===== src/rtl/axi_llc_way_resolve_if.sv =====
// Bus bundle for the way-resolve stage: lookup input, eviction-box exchange
// and resolved-descriptor output. The slave modport is the resolve block's view.
interface axi_llc_way_resolve_if #(
  parameter int unsigned SetAssociativity = 8,
  parameter int unsigned IndexWidth       = 10,
  parameter int unsigned TagWidth         = 20
);
  logic                        in_valid_i;
  logic                        in_ready_o;
  logic [IndexWidth-1:0]       in_index_i;
  logic [TagWidth-1:0]         in_tag_i;
  logic [SetAssociativity-1:0] in_hit_i;
  logic [SetAssociativity-1:0] in_valid_ways_i;
  logic [SetAssociativity-1:0] in_dirty_ways_i;
  logic [SetAssociativity-1:0] in_spm_lock_i;

  logic                        evict_req_o;
  logic [SetAssociativity-1:0] evict_valid_ways_o;
  logic [SetAssociativity-1:0] evict_dirty_ways_o;
  logic [SetAssociativity-1:0] evict_spm_lock_o;
  logic [SetAssociativity-1:0] evict_way_ind_i;
  logic                        evict_flag_i;
  logic                        evict_valid_i;

  logic                        out_valid_o;
  logic                        out_ready_i;
  logic [IndexWidth-1:0]       out_index_o;
  logic [TagWidth-1:0]         out_tag_o;
  logic [SetAssociativity-1:0] out_way_ind_o;
  logic                        out_hit_o;
  logic                        out_evict_o;
  logic                        out_no_way_o;

  modport slave (
    input  in_valid_i, in_index_i, in_tag_i, in_hit_i,
           in_valid_ways_i, in_dirty_ways_i, in_spm_lock_i,
           evict_way_ind_i, evict_flag_i, evict_valid_i, out_ready_i,
    output in_ready_o, evict_req_o, evict_valid_ways_o, evict_dirty_ways_o,
           evict_spm_lock_o, out_valid_o, out_index_o, out_tag_o,
           out_way_ind_o, out_hit_o, out_evict_o, out_no_way_o
  );

  modport master (
    output in_valid_i, in_index_i, in_tag_i, in_hit_i,
           in_valid_ways_i, in_dirty_ways_i, in_spm_lock_i,
           evict_way_ind_i, evict_flag_i, evict_valid_i, out_ready_i,
    input  in_ready_o, evict_req_o, evict_valid_ways_o, evict_dirty_ways_o,
           evict_spm_lock_o, out_valid_o, out_index_o, out_tag_o,
           out_way_ind_o, out_hit_o, out_evict_o, out_no_way_o
  );
endinterface


===== src/rtl/axi_llc_way_resolve.sv =====
// Resolves the target way of one lookup: forwards a hit way, or asks the
// eviction box for a victim on a miss, then emits one resolved descriptor.
module axi_llc_way_resolve #(
  parameter int unsigned SetAssociativity = 8,
  parameter int unsigned IndexWidth       = 10,
  parameter int unsigned TagWidth         = 20,
  parameter int unsigned CntWidth         = 32
) (
  input  logic                  clk_i,
  input  logic                  rst_i,
  input  logic                  ctrl_clr_i,
  axi_llc_way_resolve_if.slave  bus,
  output logic [CntWidth-1:0]   hit_cnt_o,
  output logic [CntWidth-1:0]   miss_cnt_o,
  output logic [CntWidth-1:0]   evict_cnt_o
);

  typedef enum logic [1:0] {IDLE, EVICT, OUT} state_e;

  state_e state_reg, state_next;

  logic [IndexWidth-1:0]       index_reg;
  logic [TagWidth-1:0]         tag_reg;
  logic [SetAssociativity-1:0] valid_ways_reg;
  logic [SetAssociativity-1:0] dirty_ways_reg;
  logic [SetAssociativity-1:0] spm_lock_reg;
  logic [SetAssociativity-1:0] way_reg;
  logic                        hit_reg;
  logic                        evict_reg;
  logic                        no_way_reg;

  logic in_hs, out_hs, evict_hs, in_is_hit, in_all_spm;

  assign in_hs      = (state_reg == IDLE) && bus.in_valid_i;
  assign evict_hs   = (state_reg == EVICT) && bus.evict_valid_i;
  assign out_hs     = (state_reg == OUT) && bus.out_ready_i;
  assign in_is_hit  = |bus.in_hit_i;
  assign in_all_spm = &bus.in_spm_lock_i;

  always_ff @(posedge clk_i) begin
    if (rst_i) begin
      state_reg <= IDLE;
    end else begin
      state_reg <= state_next;
    end
  end

  always_comb begin
    state_next = state_reg;
    case (state_reg)
      IDLE: begin
        if (bus.in_valid_i) begin
          if (in_is_hit || in_all_spm) begin
            state_next = OUT;
          end else begin
            state_next = EVICT;
          end
        end
      end
      EVICT: begin
        if (bus.evict_valid_i) begin
          state_next = OUT;
        end
      end
      OUT: begin
        if (bus.out_ready_i) begin
          state_next = IDLE;
        end
      end
      default: state_next = IDLE;
    endcase
  end

  always_comb begin
    bus.in_ready_o  = 1'b0;
    bus.evict_req_o = 1'b0;
    bus.out_valid_o = 1'b0;
    case (state_reg)
      IDLE:    bus.in_ready_o  = 1'b1;
      EVICT:   bus.evict_req_o = 1'b1;
      OUT:     bus.out_valid_o = 1'b1;
      default: bus.in_ready_o  = 1'b0;
    endcase
  end

  // On a miss the hit vector is zero, so latching it directly also clears the way.
  always_ff @(posedge clk_i) begin
    if (rst_i) begin
      index_reg      <= '0;
      tag_reg        <= '0;
      valid_ways_reg <= '0;
      dirty_ways_reg <= '0;
      spm_lock_reg   <= '0;
      way_reg        <= '0;
      hit_reg        <= 1'b0;
      evict_reg      <= 1'b0;
      no_way_reg     <= 1'b0;
    end else if (in_hs) begin
      index_reg      <= bus.in_index_i;
      tag_reg        <= bus.in_tag_i;
      valid_ways_reg <= bus.in_valid_ways_i;
      dirty_ways_reg <= bus.in_dirty_ways_i;
      spm_lock_reg   <= bus.in_spm_lock_i;
      way_reg        <= bus.in_hit_i;
      hit_reg        <= in_is_hit;
      evict_reg      <= 1'b0;
      no_way_reg     <= !in_is_hit && in_all_spm;
    end else if (evict_hs) begin
      way_reg        <= bus.evict_way_ind_i;
      evict_reg      <= bus.evict_flag_i;
    end
  end

  assign bus.evict_valid_ways_o = valid_ways_reg;
  assign bus.evict_dirty_ways_o = dirty_ways_reg;
  assign bus.evict_spm_lock_o   = spm_lock_reg;
  assign bus.out_index_o        = index_reg;
  assign bus.out_tag_o          = tag_reg;
  assign bus.out_way_ind_o      = way_reg;
  assign bus.out_hit_o          = hit_reg;
  assign bus.out_evict_o        = evict_reg;
  assign bus.out_no_way_o       = no_way_reg;

  // Counter order: 0 = hit, 1 = allocating miss, 2 = dirty eviction.
  logic [2:0]          cnt_inc;
  logic [CntWidth-1:0] cnt_reg [3];

  assign cnt_inc[0] = out_hs && hit_reg;
  assign cnt_inc[1] = out_hs && !hit_reg && !no_way_reg;
  assign cnt_inc[2] = out_hs && evict_reg;

  for (genvar gi = 0; gi < 3; gi++) begin : g_cnt
    always_ff @(posedge clk_i) begin
      if (rst_i || ctrl_clr_i) begin
        cnt_reg[gi] <= '0;
      end else if (cnt_inc[gi] && (cnt_reg[gi] != {CntWidth{1'b1}})) begin
        cnt_reg[gi] <= cnt_reg[gi] + 1'b1;
      end
    end
  end

  assign hit_cnt_o   = cnt_reg[0];
  assign miss_cnt_o  = cnt_reg[1];
  assign evict_cnt_o = cnt_reg[2];

  a_hit_onehot0: assert property (@(posedge clk_i) disable iff (rst_i)
    in_hs |-> $onehot0(bus.in_hit_i));
  a_hit_in_valid: assert property (@(posedge clk_i) disable iff (rst_i)
    in_hs |-> ((bus.in_hit_i & ~bus.in_valid_ways_i) == '0));
  a_victim_onehot: assert property (@(posedge clk_i) disable iff (rst_i)
    evict_hs |-> $onehot(bus.evict_way_ind_i));
  a_victim_not_spm: assert property (@(posedge clk_i) disable iff (rst_i)
    evict_hs |-> ((bus.evict_way_ind_i & spm_lock_reg) == '0));
  a_out_stable: assert property (@(posedge clk_i) disable iff (rst_i)
    (bus.out_valid_o && !bus.out_ready_i) |=>
      ($stable(bus.out_index_o) && $stable(bus.out_tag_o) &&
       $stable(bus.out_way_ind_o) && $stable(bus.out_hit_o) &&
       $stable(bus.out_evict_o) && $stable(bus.out_no_way_o)));

endmodule


===== src/flat_wrapper.sv =====
// flat-port wrapper written by rule: the top's interface ports become plain ports
module axi_llc_way_resolve_flat 
#(
  parameter int unsigned SetAssociativity = 8,
  parameter int unsigned IndexWidth       = 10,
  parameter int unsigned TagWidth         = 20,
  parameter int unsigned CntWidth         = 32
)
  (clk_i, rst_i, ctrl_clr_i, hit_cnt_o, miss_cnt_o, evict_cnt_o, bus_in_valid_i, bus_in_index_i, bus_in_tag_i, bus_in_hit_i, bus_in_valid_ways_i, bus_in_dirty_ways_i, bus_in_spm_lock_i, bus_evict_way_ind_i, bus_evict_flag_i, bus_evict_valid_i, bus_out_ready_i, bus_in_ready_o, bus_evict_req_o, bus_evict_valid_ways_o, bus_evict_dirty_ways_o, bus_evict_spm_lock_o, bus_out_valid_o, bus_out_index_o, bus_out_tag_o, bus_out_way_ind_o, bus_out_hit_o, bus_out_evict_o, bus_out_no_way_o);
  axi_llc_way_resolve_if #(.SetAssociativity(SetAssociativity), .IndexWidth(IndexWidth), .TagWidth(TagWidth)) bus_i ();
  input  logic clk_i;
  input  logic rst_i;
  input  logic ctrl_clr_i;
  output logic [CntWidth-1:0] hit_cnt_o;
  output logic [CntWidth-1:0] miss_cnt_o;
  output logic [CntWidth-1:0] evict_cnt_o;
  input wire logic [$bits(bus_i.in_valid_i)-1:0] bus_in_valid_i;
  input wire logic [$bits(bus_i.in_index_i)-1:0] bus_in_index_i;
  input wire logic [$bits(bus_i.in_tag_i)-1:0] bus_in_tag_i;
  input wire logic [$bits(bus_i.in_hit_i)-1:0] bus_in_hit_i;
  input wire logic [$bits(bus_i.in_valid_ways_i)-1:0] bus_in_valid_ways_i;
  input wire logic [$bits(bus_i.in_dirty_ways_i)-1:0] bus_in_dirty_ways_i;
  input wire logic [$bits(bus_i.in_spm_lock_i)-1:0] bus_in_spm_lock_i;
  input wire logic [$bits(bus_i.evict_way_ind_i)-1:0] bus_evict_way_ind_i;
  input wire logic [$bits(bus_i.evict_flag_i)-1:0] bus_evict_flag_i;
  input wire logic [$bits(bus_i.evict_valid_i)-1:0] bus_evict_valid_i;
  input wire logic [$bits(bus_i.out_ready_i)-1:0] bus_out_ready_i;
  output wire logic [$bits(bus_i.in_ready_o)-1:0] bus_in_ready_o;
  output wire logic [$bits(bus_i.evict_req_o)-1:0] bus_evict_req_o;
  output wire logic [$bits(bus_i.evict_valid_ways_o)-1:0] bus_evict_valid_ways_o;
  output wire logic [$bits(bus_i.evict_dirty_ways_o)-1:0] bus_evict_dirty_ways_o;
  output wire logic [$bits(bus_i.evict_spm_lock_o)-1:0] bus_evict_spm_lock_o;
  output wire logic [$bits(bus_i.out_valid_o)-1:0] bus_out_valid_o;
  output wire logic [$bits(bus_i.out_index_o)-1:0] bus_out_index_o;
  output wire logic [$bits(bus_i.out_tag_o)-1:0] bus_out_tag_o;
  output wire logic [$bits(bus_i.out_way_ind_o)-1:0] bus_out_way_ind_o;
  output wire logic [$bits(bus_i.out_hit_o)-1:0] bus_out_hit_o;
  output wire logic [$bits(bus_i.out_evict_o)-1:0] bus_out_evict_o;
  output wire logic [$bits(bus_i.out_no_way_o)-1:0] bus_out_no_way_o;
  assign bus_i.in_valid_i = bus_in_valid_i;
  assign bus_i.in_index_i = bus_in_index_i;
  assign bus_i.in_tag_i = bus_in_tag_i;
  assign bus_i.in_hit_i = bus_in_hit_i;
  assign bus_i.in_valid_ways_i = bus_in_valid_ways_i;
  assign bus_i.in_dirty_ways_i = bus_in_dirty_ways_i;
  assign bus_i.in_spm_lock_i = bus_in_spm_lock_i;
  assign bus_i.evict_way_ind_i = bus_evict_way_ind_i;
  assign bus_i.evict_flag_i = bus_evict_flag_i;
  assign bus_i.evict_valid_i = bus_evict_valid_i;
  assign bus_i.out_ready_i = bus_out_ready_i;
  assign bus_in_ready_o = bus_i.in_ready_o;
  assign bus_evict_req_o = bus_i.evict_req_o;
  assign bus_evict_valid_ways_o = bus_i.evict_valid_ways_o;
  assign bus_evict_dirty_ways_o = bus_i.evict_dirty_ways_o;
  assign bus_evict_spm_lock_o = bus_i.evict_spm_lock_o;
  assign bus_out_valid_o = bus_i.out_valid_o;
  assign bus_out_index_o = bus_i.out_index_o;
  assign bus_out_tag_o = bus_i.out_tag_o;
  assign bus_out_way_ind_o = bus_i.out_way_ind_o;
  assign bus_out_hit_o = bus_i.out_hit_o;
  assign bus_out_evict_o = bus_i.out_evict_o;
  assign bus_out_no_way_o = bus_i.out_no_way_o;
  axi_llc_way_resolve #(.SetAssociativity(SetAssociativity), .IndexWidth(IndexWidth), .TagWidth(TagWidth), .CntWidth(CntWidth)) u_core (.clk_i(clk_i), .rst_i(rst_i), .ctrl_clr_i(ctrl_clr_i), .bus(bus_i), .hit_cnt_o(hit_cnt_o), .miss_cnt_o(miss_cnt_o), .evict_cnt_o(evict_cnt_o));
endmodule

===== config.mk =====
export PLATFORM = asap7
export DESIGN_NAME = axi_llc_way_resolve_flat
export DESIGN_NICKNAME = d
export VERILOG_FILES = /design/src/rtl/axi_llc_way_resolve_if.sv /design/src/rtl/axi_llc_way_resolve.sv /design/src/flat_wrapper.sv
export SDC_FILE = /design/constraint.sdc
export NUM_CORES = 1
export LEC_CHECK = 0
export BUFFER_PORTS_ARGS = -buffer_cell BUFx2_ASAP7_75t_R
export CAP_MARGIN = 20
export CORE_AREA = 0.5 0.5 11.6 22.8
export CORNER = BC
export CTS_CLUSTER_DIAMETER = 30
export CTS_CLUSTER_SIZE = 16
export DETAILED_ROUTE_END_ITERATION = 8
export DIE_AREA = 0 0 12.1 23.3
export PLACE_DENSITY_LB_ADDON = 0.08
export REMOVE_ABC_BUFFERS = 1
export SLEW_MARGIN = 10
export SYNTH_ARGS = -nofsm -noshare
export SYNTH_HDL_FRONTEND = slang
export SYNTH_SLANG_ARGS = --single-unit
export TNS_END_PERCENT = 10

===== constraint.sdc =====
# times in ps, capacitances in fF
create_clock -name clk_i -period 290 [get_ports clk_i]
set_clock_uncertainty 5 [all_clocks]
set_input_delay 43.5 -clock clk_i [delete_from_list [all_inputs] [get_ports clk_i]]
set_output_delay 43.5 -clock clk_i [all_outputs]
set_load 1 [all_outputs]

==> results by group <==
Clock network
  • Clk buf depth: 2
  • CTS root buf: BUFx8
  • H-tree level count: 4
  • Clock insertion delay at the later pin of the skew report: 62 ps
  • CTS tree: done
  • Clk slew on worst S/H paths: 10 ps
  • Clk sinks: 163
  • Post-CTS Setup Bufs: 0
  • TritonCTS Buffers: 17

Global route
  • Largest net degree at the start of global routing: 58
  • Global route total overflow: 0
  • GR Util M4: 0.04808
  • First-pass GRT wire length: 3993 µm
  • Number of global-route vias before repair: 8,620
  • M3 Usage GRT: 0.2105
  • M2 usage: 0.2448
  • GR peak layer: M2
  • Total GRT Usage: 0.1086

Routing
  • DRT Pass-1 Iters: 4
  • First DRT Iteration DRCs: 150
  • M2 wire length: 974 µm
  • Post-Route WL: 2486 µm
  • Detail Route M3 WL: 1193 µm
  • WL M4: 237 µm
  • Routed vias/inst: 6.545
  • Final ANT Viol Nets: 0
  • Via count: 8,980
  • Residual DRC: 0
  • Post-DR wirelength/cell: 1.812 µm

Worst setup path
  • Reg2Reg Depth: 7
  • Reg2reg setup slack: 17 ps
  • Startpoint types: register
  • Arrival time worst endpoint: 317 ps
  • RR Endpoint: u_core.cnt_reg[2][6]
  • CP required: 334 ps
  • Crit path launch: u_core.cnt_reg[2][1]
  • Crit path to: u_core.cnt_reg[2][6]
  • Kind of end point of the critical path: register
  • Critical path peak fanout: 13
  • CP Class: reg -> reg
  • Reg-to-Reg Start: u_core.cnt_reg[2][1]

STA
  • Min Tclk post-route: 272.5 ps
  • Worst Tran Pin Value: 123.0 ps
  • Fmax: 3669 MHz
  • Slew headroom: 0.6156
  • WHS: 4.699 ps
  • Final Worst Setup Slack: 17.46 ps
  • Setup total negative slack: 0 ps
  • Fin crit share: 0.9398
  • Max-slew violations: 0
  • Count of final setup violators: 0
  • Fin. Hold Viols: 0
  • RSZ-0062 raised after global routing: no

Floorplan
  • Core footprint: 243.9 µm²
  • Initial Utilization: 0.4630
  • Row count: 82
  • Die H: 23.30 µm
  • Die width: 12.10 µm
  • Top-level I/O count: 241
  • Die area: 281.9 µm²

Place
  • Placed cell count: 1,286
  • Placement Setup Slack: 18.32 ps
  • GPL Wtd Cong: 0.5559
  • DP HPWL: 1832 µm
  • IO buf count: 240

Yosys
  • Largest family of logic cells by synthesized area: simple AND/OR/NAND/NOR gates
  • Post-synth cell types: 31
  • YS warnings: 1
  • Synth Register Bits: 163
  • Compound-cell area share of the yosys netlist: 0.2093
  • Mapped Area: 112.9 µm²
  • Mapped Avg Cell Area: 0.1237 µm²
  • Post-synthesis xor/xnor area fraction: 0.02130
  • Area contributors post-synth: DFFHQNx1, OA211x2, INVx1
  • Yosys top cell by area: DFFHQNx1
  • Synth async-reset ratio: 0
  • Simple-Gate Fraction of Synth Area: 0.2478
  • Synth Instances: 913
  • Ys flop type: DFFHQNx1
  • Synth top area share: 0.4209
  • Register area share after synthesis: 0.4209
  • Adder-Cell Fraction of Synth Area: 0

Final layout
  • Max reg flops: 96
  • Layout cell share with drive strength beyond 1: 0.4727
  • Fillcell total: 1,374
  • Fin nets: 1,273
  • Antenna fix cells: 0
  • Layout area overhead: 27.94%
  • Fin cells: 1,372

Pwr
  • Final Power: 2228 µW
  • Logic pwr share: 0.115
  • Net Sw Power: 492.9 µW
  • Switching share of power: 0.2212
  • Leak: 0.09267 µW
  • Reg power frac: 0.409
  • Internal: 1735 µW
  • Max IR drop VDD: 11.45 mV
  • Clock group share of total power: 0.477
  • PD cells: 15,420 nW/µm²

Status
  • Outcome: finished, final reports clean

Run
  • Max-Cap Viols: 0

Hold path
  • Worst Hold Class: in -> reg
-- critical path: stages (launching register included) --
cell	delay [ps]
DFFHQNx1	47
OR4x1	40
OR3x1	34
OR4x1	40
NAND2x1	28
BUFx3	29
OR3x1	17
AND3x1	17
-- kinds of logic (layout without fill, tap and decap cells) --
group                  count (synthesis)  in the layout
XOR/XNOR                              15             15
buffers and inverters                221            516
flip-flops                           163            163
AND/OR/NAND/NOR                      300            300
AO/OA/AOI/OAI                        214            214
-- layout by cell type (no fill, tap or decap), types with 14 or more instances in the layout --
cell type,n
BUFx2,297
INVx1,171
XNOR2x2,15
NAND2x1,19
OR5x1,14
DFFHQNx1,163
BUFx3,17
NOR2x1,14
OA211x2,76
OA21x2,18
OR2x2,75
OR4x1,44
AOI21x1,15
OAI21x1,48
BUFx16f,16
AO21x1,48
AND3x1,31
AND2x2,33
OR3x1,48
-- metal layers --
layer | up-vias | part of all wire
M1 | 3638 | -
M2 | 4676 | 0.39
M3 | 538 | 0.48
M4 | 128 | 0.095
M5 | 0 | 0.033
M6 | 0 | 0
M7 | - | 0
-- through the flow --
step	utilization	area [µm²]
2_1_floorplan	-	109.0
6_report	0.5924	144.5
3_5_place_dp	0.5457	133.1
4_1_cts	0.5924	144.5
3_3_place_gp	0.5457	133.1
5_1_grt	0.5924	144.5
-- cells in the mapped netlist, types with 14 or more instances --
master / number
OA211x2: 76
OR2x2: 75
NAND2x1: 19
OR3x1: 48
OR4x1: 44
OR5x1: 14
NOR2x1: 14
XNOR2x2: 15
BUFx2: 45
AOI21x1: 15
INVx1: 171
DFFHQNx1: 163
OA21x2: 18
AND2x2: 33
AND3x1: 31
AO21x1: 48
OAI21x1: 48
-- repair_timing --
item                      4_1_cts  5_1_grt
hold buffers                   55        0
hold endpoints to repair       56        0
gates resized for setup         0        0
-- power by group through the flow --
stage,clock (µW),combinational [µW],sequential [µW]
2_1_floorplan,0,155,936
3_3_place_gp,0,237,933
3_5_place_dp,0,238,933
4_1_cts,1070,256,911
5_1_grt,1100,268,910
6_report,1060,256,910
-- worst min path at each step --
stage,from,endpoint,slack (ps),cells after the start
floorplan,u_core.cnt_reg[0][31],u_core.cnt_reg[0][31],31,1
global placement,u_core.cnt_reg[0][31],u_core.cnt_reg[0][31],33,1
detailed placement,u_core.cnt_reg[0][31],u_core.cnt_reg[0][31],33,1
CTS,rst_i,u_core.state_reg[0],3,3
global route,rst_i,u_core.bus.out_no_way_o,2,3
finish,rst_i,u_core.state_reg[0],5,3
-- cell type report --
| class | count | area [µm²] | area share |
|---|---|---|---|
| clock inverter | 6 | 0.4374 | 0.003028 |
| timing repair buffer | 314 | 23.28 | 0.1612 |
| multi-input combinational | 529 | 54.02 | 0.3739 |
| inverter | 171 | 7.480 | 0.05177 |
| tap | 164 | 4.782 | 0.03310 |
| sequential | 163 | 47.53 | 0.3290 |
| clock buffer | 25 | 6.940 | 0.04804 |
(Power assumes the default switching activity.)
